===== config.mk =====
export PLATFORM = ihp-sg13g2
export DESIGN_NAME = mprc_release_arbiter
export DESIGN_NICKNAME = d
export VERILOG_FILES = /design/src/rtl/mprc_release_arbiter.sv
export SDC_FILE = /design/constraint.sdc
export NUM_CORES = 1
export LEC_CHECK = 0
export ABC_AREA = 1
export BUFFER_PORTS_ARGS = -buffer_cell sg13g2_buf_2
export CAP_MARGIN = 20
export CELL_PAD_IN_SITES_DETAIL_PLACEMENT = 0
export CELL_PAD_IN_SITES_GLOBAL_PLACEMENT = 1
export CORE_MARGIN = 20
export CORE_UTILIZATION = 41
export DETAILED_ROUTE_END_ITERATION = 16
export HOLD_SLACK_MARGIN = 0.15
export PLACE_DENSITY_LB_ADDON = 0.1
export SETUP_SLACK_MARGIN = 0.15
export SYNTH_ARGS = -nofsm -noshare
export SYNTH_HDL_FRONTEND = slang
export SYNTH_SLANG_ARGS = --single-unit

===== constraint.sdc =====
create_clock -name clk -period 1.6 [get_ports clk]
set_input_delay 0.08 -clock clk [delete_from_list [all_inputs] [get_ports clk]]
set_output_delay 0.08 -clock clk [all_outputs]
set_load 0.03 [all_outputs]

===== src/rtl/mprc_release_arbiter.sv =====
// mprc_release_arbiter
//
// Merges 4-beat writeback data releases with single-beat probe-ack releases
// into one outer release stream, buffered by a DEPTH-entry FIFO. A writeback
// burst is kept atomic: once beat 0 is accepted, probe acks are blocked until
// beat BEATS-1 has been accepted.
//
// Handshakes: every channel uses valid/ready. A transfer happens on a rising
// clk edge where valid and ready are both high. Valid must not wait on ready.
// Input readies depend only on FIFO fullness and FSM state, never on
// io_release_ready.
//
// Ports:
//   clk, reset                 clock, asynchronous active-low reset
//   wb_*                       writeback release input (valid/ready + fields)
//   prb_*                      probe-ack release input (valid/ready + fields)
//   io_release_*               outer release output (valid/ready + fields)
//   err_beat                   sticky beat-order / block-consistency error
//   dbg_state, dbg_count       FSM state (0=IDLE, 1=WB_BURST) and FIFO count
//
// Optional build macro: RELEASE_BEAT_CHECK_EN enables the err_beat checker.
// Without it err_beat is tied low and no checker logic exists.

module mprc_release_arbiter #(
    parameter int DEPTH   = 4,
    parameter int BEATS   = 4,
    parameter int DATA_W  = 128,
    parameter int BLOCK_W = 26
) (
    input  logic                       clk,
    input  logic                       reset,
    input  logic                       wb_valid,
    output logic                       wb_ready,
    input  logic [1:0]                 wb_addr_beat,
    input  logic [BLOCK_W-1:0]         wb_addr_block,
    input  logic [1:0]                 wb_client_xact_id,
    input  logic                       wb_voluntary,
    input  logic [2:0]                 wb_r_type,
    input  logic [DATA_W-1:0]          wb_data,
    input  logic                       prb_valid,
    output logic                       prb_ready,
    input  logic [BLOCK_W-1:0]         prb_addr_block,
    input  logic [1:0]                 prb_client_xact_id,
    input  logic [2:0]                 prb_r_type,
    output logic                       io_release_valid,
    input  logic                       io_release_ready,
    output logic [1:0]                 io_release_bits_addr_beat,
    output logic [BLOCK_W-1:0]         io_release_bits_addr_block,
    output logic [1:0]                 io_release_bits_client_xact_id,
    output logic                       io_release_bits_voluntary,
    output logic [2:0]                 io_release_bits_r_type,
    output logic [DATA_W-1:0]          io_release_bits_data,
    output logic                       err_beat,
    output logic                       dbg_state,
    output logic [$clog2(DEPTH+1)-1:0] dbg_count
);

    localparam int PTR_W = $clog2(DEPTH);
    localparam int CNT_W = $clog2(DEPTH + 1);

    typedef enum logic {
        IDLE     = 1'b0,
        WB_BURST = 1'b1
    } state_e;

    state_e             state_q, state_d;
    logic [1:0]         beat_cnt_q, beat_cnt_d;
    logic [PTR_W-1:0]   wr_ptr_q, rd_ptr_q;
    logic [CNT_W-1:0]   count_q, count_d;

    logic [1:0]         mem_beat_q  [DEPTH];
    logic [BLOCK_W-1:0] mem_block_q [DEPTH];
    logic [1:0]         mem_xact_q  [DEPTH];
    logic               mem_vol_q   [DEPTH];
    logic [2:0]         mem_rtype_q [DEPTH];
    logic [DATA_W-1:0]  mem_data_q  [DEPTH];

    logic               full, empty, enq, deq, wb_acc;
    logic [1:0]         enq_beat;
    logic [BLOCK_W-1:0] enq_block;
    logic [1:0]         enq_xact;
    logic               enq_vol;
    logic [2:0]         enq_rtype;
    logic [DATA_W-1:0]  enq_data;

    assign full  = (count_q == CNT_W'(DEPTH));
    assign empty = (count_q == '0);
    assign deq   = !empty && io_release_ready;
    assign wb_acc = wb_valid && wb_ready;

    // FSM next state, input readies and enqueue selection.
    always_comb begin
        state_d    = state_q;
        beat_cnt_d = beat_cnt_q;
        wb_ready   = !full;
        prb_ready  = 1'b0;
        enq        = 1'b0;
        // Writeback beat order is regenerated from beat_cnt, not taken
        // from wb_addr_beat, so the outer stream always shows 0,1,2,3.
        enq_beat   = beat_cnt_q;
        enq_block  = wb_addr_block;
        enq_xact   = wb_client_xact_id;
        enq_vol    = wb_voluntary;
        enq_rtype  = wb_r_type;
        enq_data   = wb_data;
        unique case (state_q)
            IDLE: begin
                prb_ready = !full && !wb_valid;
                if (wb_acc) begin
                    enq        = 1'b1;
                    beat_cnt_d = 2'd1;
                    state_d    = WB_BURST;
                end else if (prb_valid && prb_ready) begin
                    enq       = 1'b1;
                    enq_beat  = 2'd0;
                    enq_block = prb_addr_block;
                    enq_xact  = prb_client_xact_id;
                    enq_vol   = 1'b0;
                    enq_rtype = prb_r_type;
                    enq_data  = '0;
                end
            end
            WB_BURST: begin
                if (wb_acc) begin
                    enq        = 1'b1;
                    beat_cnt_d = beat_cnt_q + 2'd1;
                    if (beat_cnt_q == 2'(BEATS - 1)) begin
                        state_d = IDLE;
                    end
                end
            end
            default: state_d = IDLE;
        endcase
    end

    always_comb begin
        count_d = count_q;
        unique case ({enq, deq})
            2'b10:   count_d = count_q + CNT_W'(1);
            2'b01:   count_d = count_q - CNT_W'(1);
            default: count_d = count_q;
        endcase
    end

    always_ff @(posedge clk or negedge reset) begin
        if (!reset) begin
            state_q    <= IDLE;
            beat_cnt_q <= 2'd0;
            wr_ptr_q   <= '0;
            rd_ptr_q   <= '0;
            count_q    <= '0;
        end else begin
            state_q    <= state_d;
            beat_cnt_q <= beat_cnt_d;
            count_q    <= count_d;
            if (enq) wr_ptr_q <= wr_ptr_q + PTR_W'(1);
            if (deq) rd_ptr_q <= rd_ptr_q + PTR_W'(1);
        end
    end

    // Storage needs no reset: an entry is only visible once count covers it.
    always_ff @(posedge clk) begin
        if (enq) begin
            mem_beat_q[wr_ptr_q]  <= enq_beat;
            mem_block_q[wr_ptr_q] <= enq_block;
            mem_xact_q[wr_ptr_q]  <= enq_xact;
            mem_vol_q[wr_ptr_q]   <= enq_vol;
            mem_rtype_q[wr_ptr_q] <= enq_rtype;
            mem_data_q[wr_ptr_q]  <= enq_data;
        end
    end

    assign io_release_valid               = !empty;
    assign io_release_bits_addr_beat      = mem_beat_q[rd_ptr_q];
    assign io_release_bits_addr_block     = mem_block_q[rd_ptr_q];
    assign io_release_bits_client_xact_id = mem_xact_q[rd_ptr_q];
    assign io_release_bits_voluntary      = mem_vol_q[rd_ptr_q];
    assign io_release_bits_r_type         = mem_rtype_q[rd_ptr_q];
    assign io_release_bits_data           = mem_data_q[rd_ptr_q];

    assign dbg_state = state_q;
    assign dbg_count = count_q;

`ifdef RELEASE_BEAT_CHECK_EN
    logic [BLOCK_W-1:0] blk_q, blk_d;
    logic               err_q, err_d;

    // Beat 0 latches the burst's block; later beats must match it.
    always_comb begin
        blk_d = blk_q;
        err_d = err_q;
        if (wb_acc) begin
            if (wb_addr_beat != beat_cnt_q) err_d = 1'b1;
            if (state_q == IDLE) begin
                blk_d = wb_addr_block;
            end else if (wb_addr_block != blk_q) begin
                err_d = 1'b1;
            end
        end
    end

    always_ff @(posedge clk or negedge reset) begin
        if (!reset) begin
            blk_q <= '0;
            err_q <= 1'b0;
        end else begin
            blk_q <= blk_d;
            err_q <= err_d;
        end
    end

    assign err_beat = err_q;
`else
    logic unused_beat;
    assign unused_beat = ^wb_addr_beat;
    assign err_beat    = 1'b0;
`endif

endmodule


After elaboration in Yosys (flattened, before gate mapping)
Memories as Yosys holds them, arrays and structs flattened. Cells that the tools add are included.

Flip-flop bits (word level): 10. RAM bits: 648. Input bits: 198. Output and inout port bits: 170. Word-level logic and storage cells: 65. Memories: 6.

Memory list: mem_data_q (words 4, width 128, read ports 1, clocked after Yosys merged registers in 0, write ports 1, line 76) `logic [DATA_W-1:0] mem_data_q [DEPTH];`; mem_block_q (words 4, width 26, read ports 1, clocked after Yosys merged registers in 0, write ports 1, line 72) `logic [BLOCK_W-1:0] mem_block_q [DEPTH];`; mem_rtype_q (words 4, width 3, read ports 1, clocked after Yosys merged registers in 0, write ports 1, line 75) `logic [2:0] mem_rtype_q [DEPTH];`; mem_beat_q (words 4, width 2, read ports 1, clocked after Yosys merged registers in 0, write ports 1, line 71) `logic [1:0] mem_beat_q [DEPTH];`; mem_xact_q (words 4, width 2, read ports 1, clocked after Yosys merged registers in 0, write ports 1, line 73) `logic [1:0] mem_xact_q [DEPTH];`; mem_vol_q (words 4, width 1, read ports 1, clocked after Yosys merged registers in 0, write ports 1, line 74) `logic mem_vol_q [DEPTH];`.

$add $sub $neg: 5. Equal/unequal tests: 6. Mux-type cells: 32. Bitwise operators: 1. Reduce and logical (&&, ||, !) cells: 10.

Operators by type and width (count): 2-to-1 mux 128 bit (3); 2-to-1 mux 26 bit (3); 2-to-1 mux 2 bit (8); 2-to-1 mux 1 bit (11); 2-to-1 mux 3 bit (3); adder 2 x 1 -> 2 bit, second input constant (3); case mux 3 bit (2 select lines) (1); == test 2 bit, second input constant (2); logical AND 1 bit (4); case mux 1 bit (2 select lines) (2); case mux 2 bit (2 select lines) (1); adder 3 x 1 -> 3 bit, second input constant (1); == test 3 bit, second input constant (1); zero test 1 bit (3); zero test 3 bit (1); subtractor 3 x 1 -> 3 bit, second input constant (1); == test 2 x 1 -> 1 bit, second input constant (1); inequality test 2 x 1 -> 1 bit, second input constant (1); inequality test 2 bit, second input constant (1); AND reduction 2 bit (1); nonzero test 2 bit (1); NOT 1 bit (1).

Logic depth before layout (Yosys ltp)
Gate-level depths: netlist of run 1.

Word-level depth: 9. Gate-level depth with buffers: 12. Depth with buffers taken out: 8.

Least setup slack after synthesis of run 1
No wires, ideal clock.

Kind: register to register. From: register count_q[0] (netlist: dbg_count[0]). To: memory mem_data_q[1][100]. Library setup time: 0.120 ns. Data arrival time: 1.268 ns. Data required time: 1.480 ns. Path slack: 0.211 ns. Cell stages (with the launch flop): 13. Buffers on the path: 4. Path through: dfrbpq_1 > nor2_2 > nand2_2 > nand3_1 > buf_8 > nand2_2 > nand2_2 > nor2_2 > buf_8 > buf_16 > buf_16 > nor2_2 > a21oi_2.

Cells in the longest elaborated chain, start to end: 9. Elaborated cells between the ends (all ways): 14. Those cells by class: eq/ne: 1; mux: 9; reduce/logical: 4.

RTL lines: start, declared (line 69) `logic [CNT_W-1:0] count_q, count_d;`; start signal, assigned (line 155) `count_q <= count_d;`; == test 3 bit * (line 86) `assign full = (count_q == CNT_W'(DEPTH));`; zero test 1 bit * (line 95) `wb_ready = !full;`; via wb_ready (line 33) `output logic wb_ready,`; logical AND 1 bit (line 108) `prb_ready = !full && !wb_valid;`; logical AND 1 bit (line 113) `end else if (prb_valid && prb_ready) begin`; 2-to-1 mux 1 bit (line 113); 2-to-1 mux 1 bit (line 109) `if (wb_acc) begin`; case mux 1 bit (2 select lines) (line 106) `unique case (state_q)`; 2-to-1 mux 1 bit (line 163) `if (enq) begin`; 2-to-1 mux 1 bit (not written as such) (line 169) `mem_data_q[wr_ptr_q] <= enq_data;`; end, declared (line 76).

The timed path passes the listed nets; every way through them passes the cells marked *.

Worst setup path in the final report of run 1
From: register rd_ptr_q[0]. To: output io_release_bits_data[71].

Cells in the longest elaborated chain, start to end: 1.

RTL lines: start, declared (line 68) `logic [PTR_W-1:0] wr_ptr_q, rd_ptr_q;`; start signal, assigned (line 157) `if (deq) rd_ptr_q <= rd_ptr_q + PTR_W'(1);`; memory read (4 x 128 bit); end, declared (line 52) `output logic [DATA_W-1:0] io_release_bits_data,`.

No other way between the ends.

==> flow_metrics.tcl, run 1 <==
set metrics [dict create \
    outcome "complete, but fails checks" \
    violations "max-fanout violations" \
    holdCritPathClass "in -> async" \
    ff2ff_path_depth 10 \
    reg2reg_from "dbg_count[1]" \
    taps 0 \
    ys_seq_elements 658 \
    max_freq_mhz 680 \
    ant_nets 0 \
    nets 5093 \
    rr_endpoint "mem_data_q[2][24]" \
    hold_viol 0 \
    critPathSlowestCell "dfrbpq_2" \
    drt-total-wl_um 126000 \
    grt_pass1_wl_um 189000 \
    powerDensity_nw_per_um2 1040 \
    rows 99 \
    worstSetupEndpointType "output pin" \
    setup_viol 0 \
    layout-drive-gt1-share_pct 30.7 \
    finClkSkew_ns 0.00946 \
    dp.final_hpwl_um 94600 \
    antenna_found_initial 0 \
    portBuffers 364 \
    crit_buf_inv 5 \
    numPlacedInstances 4534 \
    timing.critical_path.mode_cell "buf_16" \
    cts_tree "done" \
    diodes 0 \
    yosysTopAreaCellShare_pct 54.6 \
    cp_slowest_stage_delay_ns 0.23 \
    initial_core_util_pct 41.6 \
    yosys-top-cells-count "759 x nand2_1, 658 x dfrbpq_1, 449 x a21oi_1" \
    drt_pass1_iterations 4 \
    die-height_um 419 \
    die_w_um 419 \
    drtIter0Drc 908 \
    cts_root_buffer "buf_16" \
    critPathArrivalTime_ns 1.39 \
    start_kind "register" \
    syn_area_um2 59000 \
    first_global_vias 27600 \
    clk_pin_slew_ns 0.03 \
    crit_chain "buf_16 -> buf_16 -> buf_1 -> buf_8 -> a21oi_2 -> a22oi_1 -> buf_2" \
    synth_top_cell_by_area "dfrbpq_1" \
    synth.area.top_cells "dfrbpq_1 55%, nand2_1 9.3%, a21oi_1 6.9%" \
    grt_overflow 0 \
    wl_per_cell_um 25.6 \
    gp_congestion 0.536 \
    fin_crit_sh_pct 91.9 \
    cp_top_family "buffers and inverters" \
    drc 0 \
    vdd_drop_max_uv 35100 \
    crit_type "reg -> out" \
    avgSynthCellArea_um2 17.8 \
    worstSkewPairLatency_ns 0.35 \
    cts_sinks 658 \
    relSlewSlack_pct 87.9 \
    worst_pin_slew_ns 0.303 \
    area_growth_pct 37.9 \
    drv_fanout 1 \
    required_ns 1.52 \
    synthCells 3323 \
    nFillCells 7558 \
    num_io_pins 368 \
    num_vias 26100 \
    finalCriticalPeriod_ns 1.47 \
    drv_slew 0 \
    seq_area_frac_synth_pct 54.6 \
    leakagePower_nw 4470 \
    reg2reg_slack_ns 0.21 \
    yosys_warnings 1 \
    multi_input_area_um2 22300 \
    synth.distinct_cells 23 \
    maxCapViolCount 0 \
    coreArea_um2 142000 \
    dpl_cell_area_um2 66500 \
    finalSetupTns_ns 0 \
    routed_via_density 5.31 \
    ys.flop_type "dfrbpq_1" \
    design.die.area_um2 176000 \
    rsz0062_at_grt "yes" \
    cts_buffers 100 \
    htree_num_levels 4 \
    grt_max_degree 17 \
    design_area_um2 81400 \
    path_max_fanout 7 \
    final_cells 4907 \
    grt_usage_pct 9.01 \
    synth.most_common_cell "nand2_1" \
    clk_path_buf_depth 3 \
    seq_area_um2 32200 \
]
-- layout by cell type (no fill, tap or decap) --
cell type and instances:
a21oi_1 338, a21oi_2 311, a22oi_1 163, and2_1 1, buf_1 158, buf_16 198, buf_2 475, buf_4 82
buf_8 140, dfrbpq_1 653, dfrbpq_2 5, dlygate4sd3_1 195, inv_1 11, inv_4 2, nand2_1 706, nand2_2 87
nand2b_1 31, nand3_1 5, nor2_1 127, nor2_2 204, nor2b_1 1, o21ai_1 358, tiehi 648, tielo 1
xnor2_1 5, xor2_1 2
-- timing repair --
action | CTS | global route
cloned | 0 | 0
resized for setup | 436 | 426
endpoints found under the setup margin | 666 | 707
endpoints found under the hold margin | 654 | 0
setup buffers | 17 | 47
hold buffers | 195 | 0
pin swaps | 77 | 111
-- area by class of cell --
class	instances	area share (%)
sequential	658	39.6
timing repair buffer	1134	20.8
clock buffer	114	6.35
inverter	13	0.100
multi-input combinational	2339	27.3
tie	649	5.79
-- cells by family (layout without fill, tap and decap cells) --
kind of cell / Yosys count / in the layout / share of synthesized area [%]
AO/OA/AOI/OAI: 1170 / 1170 / 20.3
XOR/XNOR: 7 / 7 / 0.172
AND/OR/NAND/NOR: 1162 / 1162 / 15.9
other: 2 / 649 / 0.0246
flip-flops: 658 / 658 / 54.6
buffers and inverters: 324 / 1261 / 8.99
-- state kept, by name, indices dropped and copies added (netlist names) --
| name | count |
|---|---|
| mem_rtype_q | 12 |
| wr_ptr_q | 2 |
| dbg_count | 3 |
| mem_beat_q | 8 |
| dbg_state | 1 |
| rd_ptr_q | 2 |
| beat_cnt_q | 2 |
| mem_data_q | 512 |
| mem_vol_q | 4 |
| mem_block_q | 104 |
| mem_xact_q | 8 |
-- worst max path at each step --
stage                  from                       end  slack [ns]  cells after the start
2_1_floorplan  dbg_count[0]        mem_data_q[1][100]        0.21                     12
3_3_place_gp   dbg_count[0]        mem_data_q[0][102]        0.07                      9
3_5_place_dp   dbg_count[0]         mem_data_q[0][94]        0.02                      9
4_1_cts         rd_ptr_q[0]  io_release_bits_data[82]        0.07                      7
5_1_grt         rd_ptr_q[0]  io_release_bits_data[71]        0.02                      7
6_report        rd_ptr_q[0]  io_release_bits_data[71]        0.13                      7
-- through the flow --
step                hold slack [ns]  utilization (%)  setup WS [ns]  power (W)
floorplan                     0.177                -          0.211     0.0536
global placement              0.256             46.8         0.0681     0.0614
global route                  0.185             57.4         0.0176     0.0888
CTS                           0.175             54.6         0.0731     0.0808
finish                        0.281             57.4          0.130     0.0844
detailed placement            0.256             46.8         0.0177     0.0617
-- per-layer routing --
layer	GRT usage, %	vias to the layer above	wire length [µm]
Metal5	0	-	0
Metal4	0.0331	0	1060
Metal3	15.5	162	58000
Metal2	21.0	11600	66500
Metal1	-	14300	-
-- power breakdown --
part	switching, W	internal (W)	total (W)
sequential	0.00288	0.0329	0.0358
combinational	0.0177	0.0154	0.0331
clock	0.00512	0.0103	0.0154
Note: power is estimated with default switching activity, not from simulation.
==> run 2: changes to the inputs <==
Settings changed: ABC_AREA 1 to unset, CORE_UTILIZATION 41 to 31.
==> run 2 against run 1 <==
Effect of this change:
- the run still ends with max-fanout violations unresolved
- non-clock buffer count shrank 211
- clock skew shrank 0.00087 ns
- sequential share of layout area up 4.4 points
- via count decreased by 20%
- utilization is 16 points lower
- sequential power is 1% lower
- synthesized cell count decreased by 28%
- register-to-register slack improved by 0.06 ns
- flip-flop and latch count is the same
- largest cell class unchanged
- largest power group unchanged
==> flow_metrics.tcl, run 2 <==
set metrics [dict create \
    min_path_cells 2 \
    grt_pass1_wl_um 173000 \
    syn_area_um2 56000 \
    seq_area_frac_synth_pct 57.6 \
    num_vias 20900 \
    ff2ff_path_depth 9 \
    drc 0 \
    route.metal4.wl_um 219 \
    drtIter0Drc 577 \
    ys_seq_elements 658 \
    finalSetupTns_ns 0 \
    start_kind "register" \
    coreArea_um2 178000 \
    largestRegisters "mem_data_q (512), mem_block_q (104), mem_rtype_q (12)" \
    nets 4073 \
    drt_pass1_iterations 4 \
    vdd_drop_max_uv 19400 \
    max_flop_register "mem_data_q" \
    portBuffers 364 \
    critPathArrivalTime_ns 1.28 \
    area_growth_pct 31.0 \
    relSlewSlack_pct 90.7 \
    design.die.area_um2 216000 \
    total_power_w 0.0779 \
    finClkSkew_ns 0.00859 \
    outcome "complete, but fails checks" \
    grt_max_degree 17 \
    leakagePower_nw 7140 \
    drt-total-wl_um 118000 \
    clk_pin_slew_ns 0.03 \
    fin_crit_sh_pct 85.1 \
    cts_buffers 100 \
    max_freq_mhz 734 \
    nFillCells 10600 \
    holdCritPathClass "reg -> reg" \
    design_area_um2 73300 \
    violations "max-fanout violations" \
    antenna_found_initial 1 \
    reg2reg_slack_ns 0.27 \
    clk_path_buf_depth 3 \
    die-height_um 465 \
    cts_tree "done" \
    rsz0062_at_grt "yes" \
    drv_fanout 1 \
    synth.distinct_cells 29 \
    cp_slowest_stage_delay_ns 0.29 \
    cts_sinks 658 \
    powerDensity_nw_per_um2 1060 \
    required_ns 1.52 \
    path_max_fanout 5 \
    final_cell_mix "655 x dfrbpq_1, 648 x tiehi, 529 x nand2_1, 527 x o21ai_1, 376 x buf_2" \
    synth.most_common_cell "dfrbpq_1" \
    avgSynthCellArea_um2 23.3 \
    synthCells 2403 \
    synth_top_cell_by_area "dfrbpq_1" \
    first_global_vias 22900 \
    setup_ws_ns 0.238 \
    finalCriticalPeriod_ns 1.36 \
    ys.flop_type "dfrbpq_1" \
    dp.final_hpwl_um 89600 \
    gp_congestion 0.528 \
    initial_core_util_pct 31.4 \
    rows 111 \
    critPathSlowestCell "mux4_1" \
    mostFrequentLayoutCell "dfrbpq_1" \
    place_ws_ns 0.0520 \
    dpl_cell_area_um2 63100 \
    seq_area_um2 32200 \
    yosys-top-cells-count "658 x dfrbpq_1, 529 x nand2_1, 527 x o21ai_1" \
    largest_reg_flops 512 \
    hold_viol 0 \
    setup_viol 0 \
    taps 0 \
    cts_root_buffer "buf_16" \
    worst_pin_slew_ns 0.232 \
    wirelength_metal2_um 63100 \
    htree_num_levels 4 \
    routed_via_density 5.38 \
    yosysTopAreaCellShare_pct 57.6 \
    num_io_pins 368 \
    rr_endpoint "mem_data_q[2][105]" \
    worstSetupEndpointType "output pin" \
    maxCapViolCount 0 \
    wl_metal3_um 54400 \
    drv_slew 0 \
    layout-drive-gt1-share_pct 21.0 \
    diodes 0 \
    grt_overflow 0 \
    multi_input_area_um2 19400 \
    min-delay-start "mem_data_q[1][113]" \
    crit_type "reg -> out" \
    yosys_warnings 1 \
    worstSkewPairLatency_ns 0.35 \
    reg2reg_from "dbg_count[1]" \
    ant_nets 0 \
    grt_usage_pct 6.88 \
    crit_chain "buf_16 -> buf_1 -> buf_8 -> mux4_1 -> buf_4" \
    whs_endpoint "mem_data_q[1][113]" \
    synth.area.top_cells "dfrbpq_1 58%, mux4_1 11%, o21ai_1 8.5%" \
    die_w_um 465 \
    wl_per_cell_um 30.3 \
]
==> run 2: area by class of cell <==
type | count | share of cell area (%)
multi-input combinational | 1537 | 26.5
tie | 649 | 6.42
timing repair buffer | 923 | 16.0
clock buffer | 114 | 7.05
sequential | 658 | 44.0
inverter | 6 | 0.0445
==> run 2: kinds of logic (layout without fill, tap and decap cells) <==
kind of cell | count (synthesis) | after routing | synth area share, %
and+or+nand+nor | 679 | 679 | 9.74
DFF | 658 | 658 | 57.6
AOI/OAI and AO/OA | 533 | 533 | 8.65
muxes | 320 | 320 | 16.2
buffers and inverters | 206 | 1043 | 7.68
xor gates and xnor gates | 5 | 5 | 0.130
other | 2 | 649 | 0.0259
==> run 2: critical path: cells and delay by family (launching register included) <==
kind / cells / cell delay [ns]
buffers and inverters: 4 / 0.41
DFF: 1 / 0.23
muxes: 1 / 0.29
==> run 2: repair_timing <==
item,4_1_cts,5_1_grt
setup endpoints to repair,286,406
hold buffers,194,0
setup buffers,5,15
gates resized for setup,140,81
pin swaps,3,5
gates cloned,0,0
hold endpoints to repair,658,0
==> run 2: layer usage <==
| layer | vias up | track usage (%) | part of all wire (%) |
|---|---|---|---|
| Metal3 | 60 | 11.8 | 46 |
| Metal2 | 9403 | 16.1 | 54 |
| Metal4 | 2 | 0 | 0.19 |
| Metal5 | - | 0 | 0.012 |
| Metal1 | 11400 | - | - |
==> run 2: worst max path at each step <==
stage	slack, ns	startpoint	to	cells past startpoint
after detailed placement	0.05	prb_valid	mem_data_q[0][18]	8
after floorplan	0.30	dbg_count[0]	mem_block_q[0][10]	10
after global routing	0.10	rd_ptr_q[0]	io_release_bits_addr_block[24]	5
after CTS	0.11	rd_ptr_q[0]	io_release_bits_data[6]	5
after global placement	0.07	prb_valid	mem_data_q[0][43]	9
final	0.24	rd_ptr_q[0]	io_release_bits_data[125]	5
==> run 2: per-stage QoR <==
step                hold slack, ns  instances  util, %
CTS                          0.190       3872     40.6
global route                 0.196       3887     41.1
floorplan                    0.177       3050        -
detailed placement           0.275       3559     35.4
global placement             0.270       3559     35.4
finish                       0.279       3887     41.1
==> run 2: where the power goes <==
group	internal, W	switching, W	total, W
clock network	0.0103	0.00518	0.0155
registers	0.0329	0.00243	0.0354
logic	0.0135	0.0136	0.0270
total	0.0567	0.0212	0.0779
==> run 3: changes to the inputs <==
Settings changed: CORE_MARGIN 20 to 25.
==> run 3 against run 2 <==
Effect of this change:
- total power up 2.0%
- clock skew is 0.00055 ns higher
- the flow still finishes with violations (max-fanout violations)
- worst hold slack got worse by 0.00071 ns
- largest cell class unchanged
- cell area rose by 1.2%
- critical endpoint is now mem_block_q[1][15]
- sequential power hardly changed
- global-route usage down 0.18 points
- register-to-register slack lost 0.05 ns
- cell count is 0.15% higher
==> flow_metrics.tcl, run 3 (synthesis gave the netlist of run 2 again) <==
set metrics [dict create \
    drt-total-wl_um 119000 \
    initial_core_util_pct 31.2 \
    design.die.area_um2 226000 \
    grt_max_degree 17 \
    first_global_vias 23000 \
    largest_reg_flops 512 \
    finalSetupTns_ns 0 \
    max_freq_mhz 703 \
    grt_usage_pct 6.70 \
    diodes 0 \
    routed_via_density 5.40 \
    timing.critical_path.mode_cell "buf_2" \
    drv_slew 0 \
    worstSkewPairLatency_ns 0.35 \
    finalCriticalPeriod_ns 1.42 \
    cts_tree "done" \
    clk_path_buf_depth 3 \
    die_w_um 475 \
    cp_slowest_stage_delay_ns 0.35 \
    nets 4079 \
    drc 0 \
    coreArea_um2 180000 \
    largestRegisters "mem_data_q (512), mem_block_q (104), mem_rtype_q (12)" \
    num_vias 21000 \
    final_cell_mix "656 x dfrbpq_1, 648 x tiehi, 529 x nand2_1, 527 x o21ai_1, 325 x buf_2" \
    use_metal3_pct 11.4 \
    rows 112 \
    holdCritPathClass "reg -> reg" \
    outcome "complete, but fails checks" \
    crit_chain "dlygate4sd3_1 -> buf_2 -> inv_1 -> o21ai_1 -> buf_2 -> buf_1 -> nand4_1 -> buf_4 -> buf_8 -> buf_4 -> buf_2 -> mux2_1" \
    leakagePower_nw 7200 \
    relSlewSlack_pct 88.5 \
    clk_pin_slew_ns 0.03 \
    wl_per_cell_um 30.4 \
    use_metal4_pct 0 \
    wl_metal3_um 54600 \
    rsz0062_at_grt "yes" \
    required_ns 1.83 \
    crit_buf_inv 9 \
    worst_pin_slew_ns 0.288 \
    area_growth_pct 32.6 \
    cts_sinks 658 \
    htree_num_levels 4 \
    busiest_layer "Metal2" \
    die-height_um 475 \
    path_max_fanout 8 \
    dp.final_hpwl_um 90900 \
    fin_crit_sh_pct 89.0 \
    hold_viol 0 \
    portBuffers 364 \
    critPathSlowestCell "dlygate4sd3_1" \
    drv_fanout 1 \
    layout-drive-gt1-share_pct 21.8 \
    mostFrequentLayoutCell "dfrbpq_1" \
    numPlacedInstances 3551 \
    num_io_pins 368 \
    cp_top_family "buffers and inverters" \
    grt_pass1_wl_um 174000 \
    setup_viol 0 \
    antenna_found_initial 0 \
    wirelength_metal2_um 63600 \
    powerDensity_nw_per_um2 1070 \
    grt_overflow 0 \
    finClkSkew_ns 0.00914 \
    violations "max-fanout violations" \
    drtIter0Drc 729 \
    ant_nets 0 \
    start_kind "primary input" \
    vdd_drop_max_uv 25200 \
    route.metal4.wl_um 334 \
    drt_pass1_iterations 4 \
    final_cells 3893 \
    worstSetupEndpointType "register" \
    gp_congestion 0.536 \
    maxCapViolCount 0 \
    grt_use_metal2_pct 15.8 \
    max_flop_register "mem_data_q" \
    critPathArrivalTime_ns 1.65 \
    cts_root_buffer "buf_16" \
    crit_type "in -> reg" \
    cts_buffers 100 \
    taps 0 \
]
==> run 3: cell types whose count changed in the layout (fill, tap and decap cells not counted) <==
cell,previous run,this run
buf_8,56,61
buf_4,90,157
buf_2,376,325
mux2_1,138,137
dfrbpq_2,3,2
buf_1,180,154
dfrbpq_1,655,656
dlygate4sd3_1,194,195
mux2_2,20,21
buf_16,141,151
==> run 3: layer usage <==
metal   vias up  part of all wire, %
Metal1    11400                    -
Metal2     9503                   54
Metal3       62                   46
Metal4        0                 0.28
Metal5        -                    0
==> run 3: where the power goes <==
| part | internal [W] | switching, W |
|---|---|---|
| Combinational | 0.0148 | 0.0138 |
| Clock | 0.0103 | 0.00521 |
| Sequential | 0.0329 | 0.00242 |
| Total | 0.0580 | 0.0214 |
==> run 3: worst register-to-register path, stage delays in order, from the launching register on <==
cell      delay [ns]
dfrbpq_1        0.19
o21ai_1         0.09
buf_2           0.12
buf_1           0.09
nand4_1         0.13
buf_4           0.13
buf_8           0.09
buf_4           0.12
buf_2           0.14
mux2_1          0.15
==> run 3: what timing repair did <==
item,4_1_cts,5_1_grt
endpoints found under the hold margin,659,0
endpoints found under the setup margin,285,586
gates resized for setup,178,150
pin swaps,2,5
hold buffers,195,0
setup buffers,18,15
==> run 3: stage by stage <==
| stage | setup WS [ns] | hold WS [ns] | area [µm²] | utilization (%) | power (W) |
|---|---|---|---|---|---|
| 5_1_grt | 0.0181 | 0.198 | 74200 | 41.3 | 0.0835 |
| 3_5_place_dp | 0.0219 | 0.275 | 63100 | 35.1 | 0.0606 |
| 4_1_cts | 0.0622 | 0.186 | 73200 | 40.7 | 0.0791 |
| 3_3_place_gp | 0.0203 | 0.270 | 63100 | 35.1 | 0.0601 |
| 2_1_floorplan | 0.298 | 0.177 | 60700 | - | 0.0533 |
| 6_report | 0.177 | 0.278 | 74200 | 41.3 | 0.0795 |
==> run 3: final timing paths <==
check	end	start	cells after the start	slack, ns
worst max register to register	mem_block_q[1][15]	dbg_state	9	0.22
worst max-delay path	mem_block_q[1][15]	prb_valid	12	0.18
min in group asynchronous	dbg_state	reset	2	0.35
max in group asynchronous	wr_ptr_q[1]	reset	3	0.97
worst min register to register	mem_data_q[1][52]	mem_data_q[1][52]	2	0.28
worst min-delay path	mem_data_q[1][52]	mem_data_q[1][52]	2	0.28
==> run 3: cell type report <==
cell class | count | area, µm²
clock buffers | 114 | 5170
fillers | 10600 | 105000
inverters | 6 | 32.7
multi-input cells | 1537 | 19400
flip-flops and latches | 658 | 32200
tie cells | 649 | 4710
repair buffers | 929 | 12600
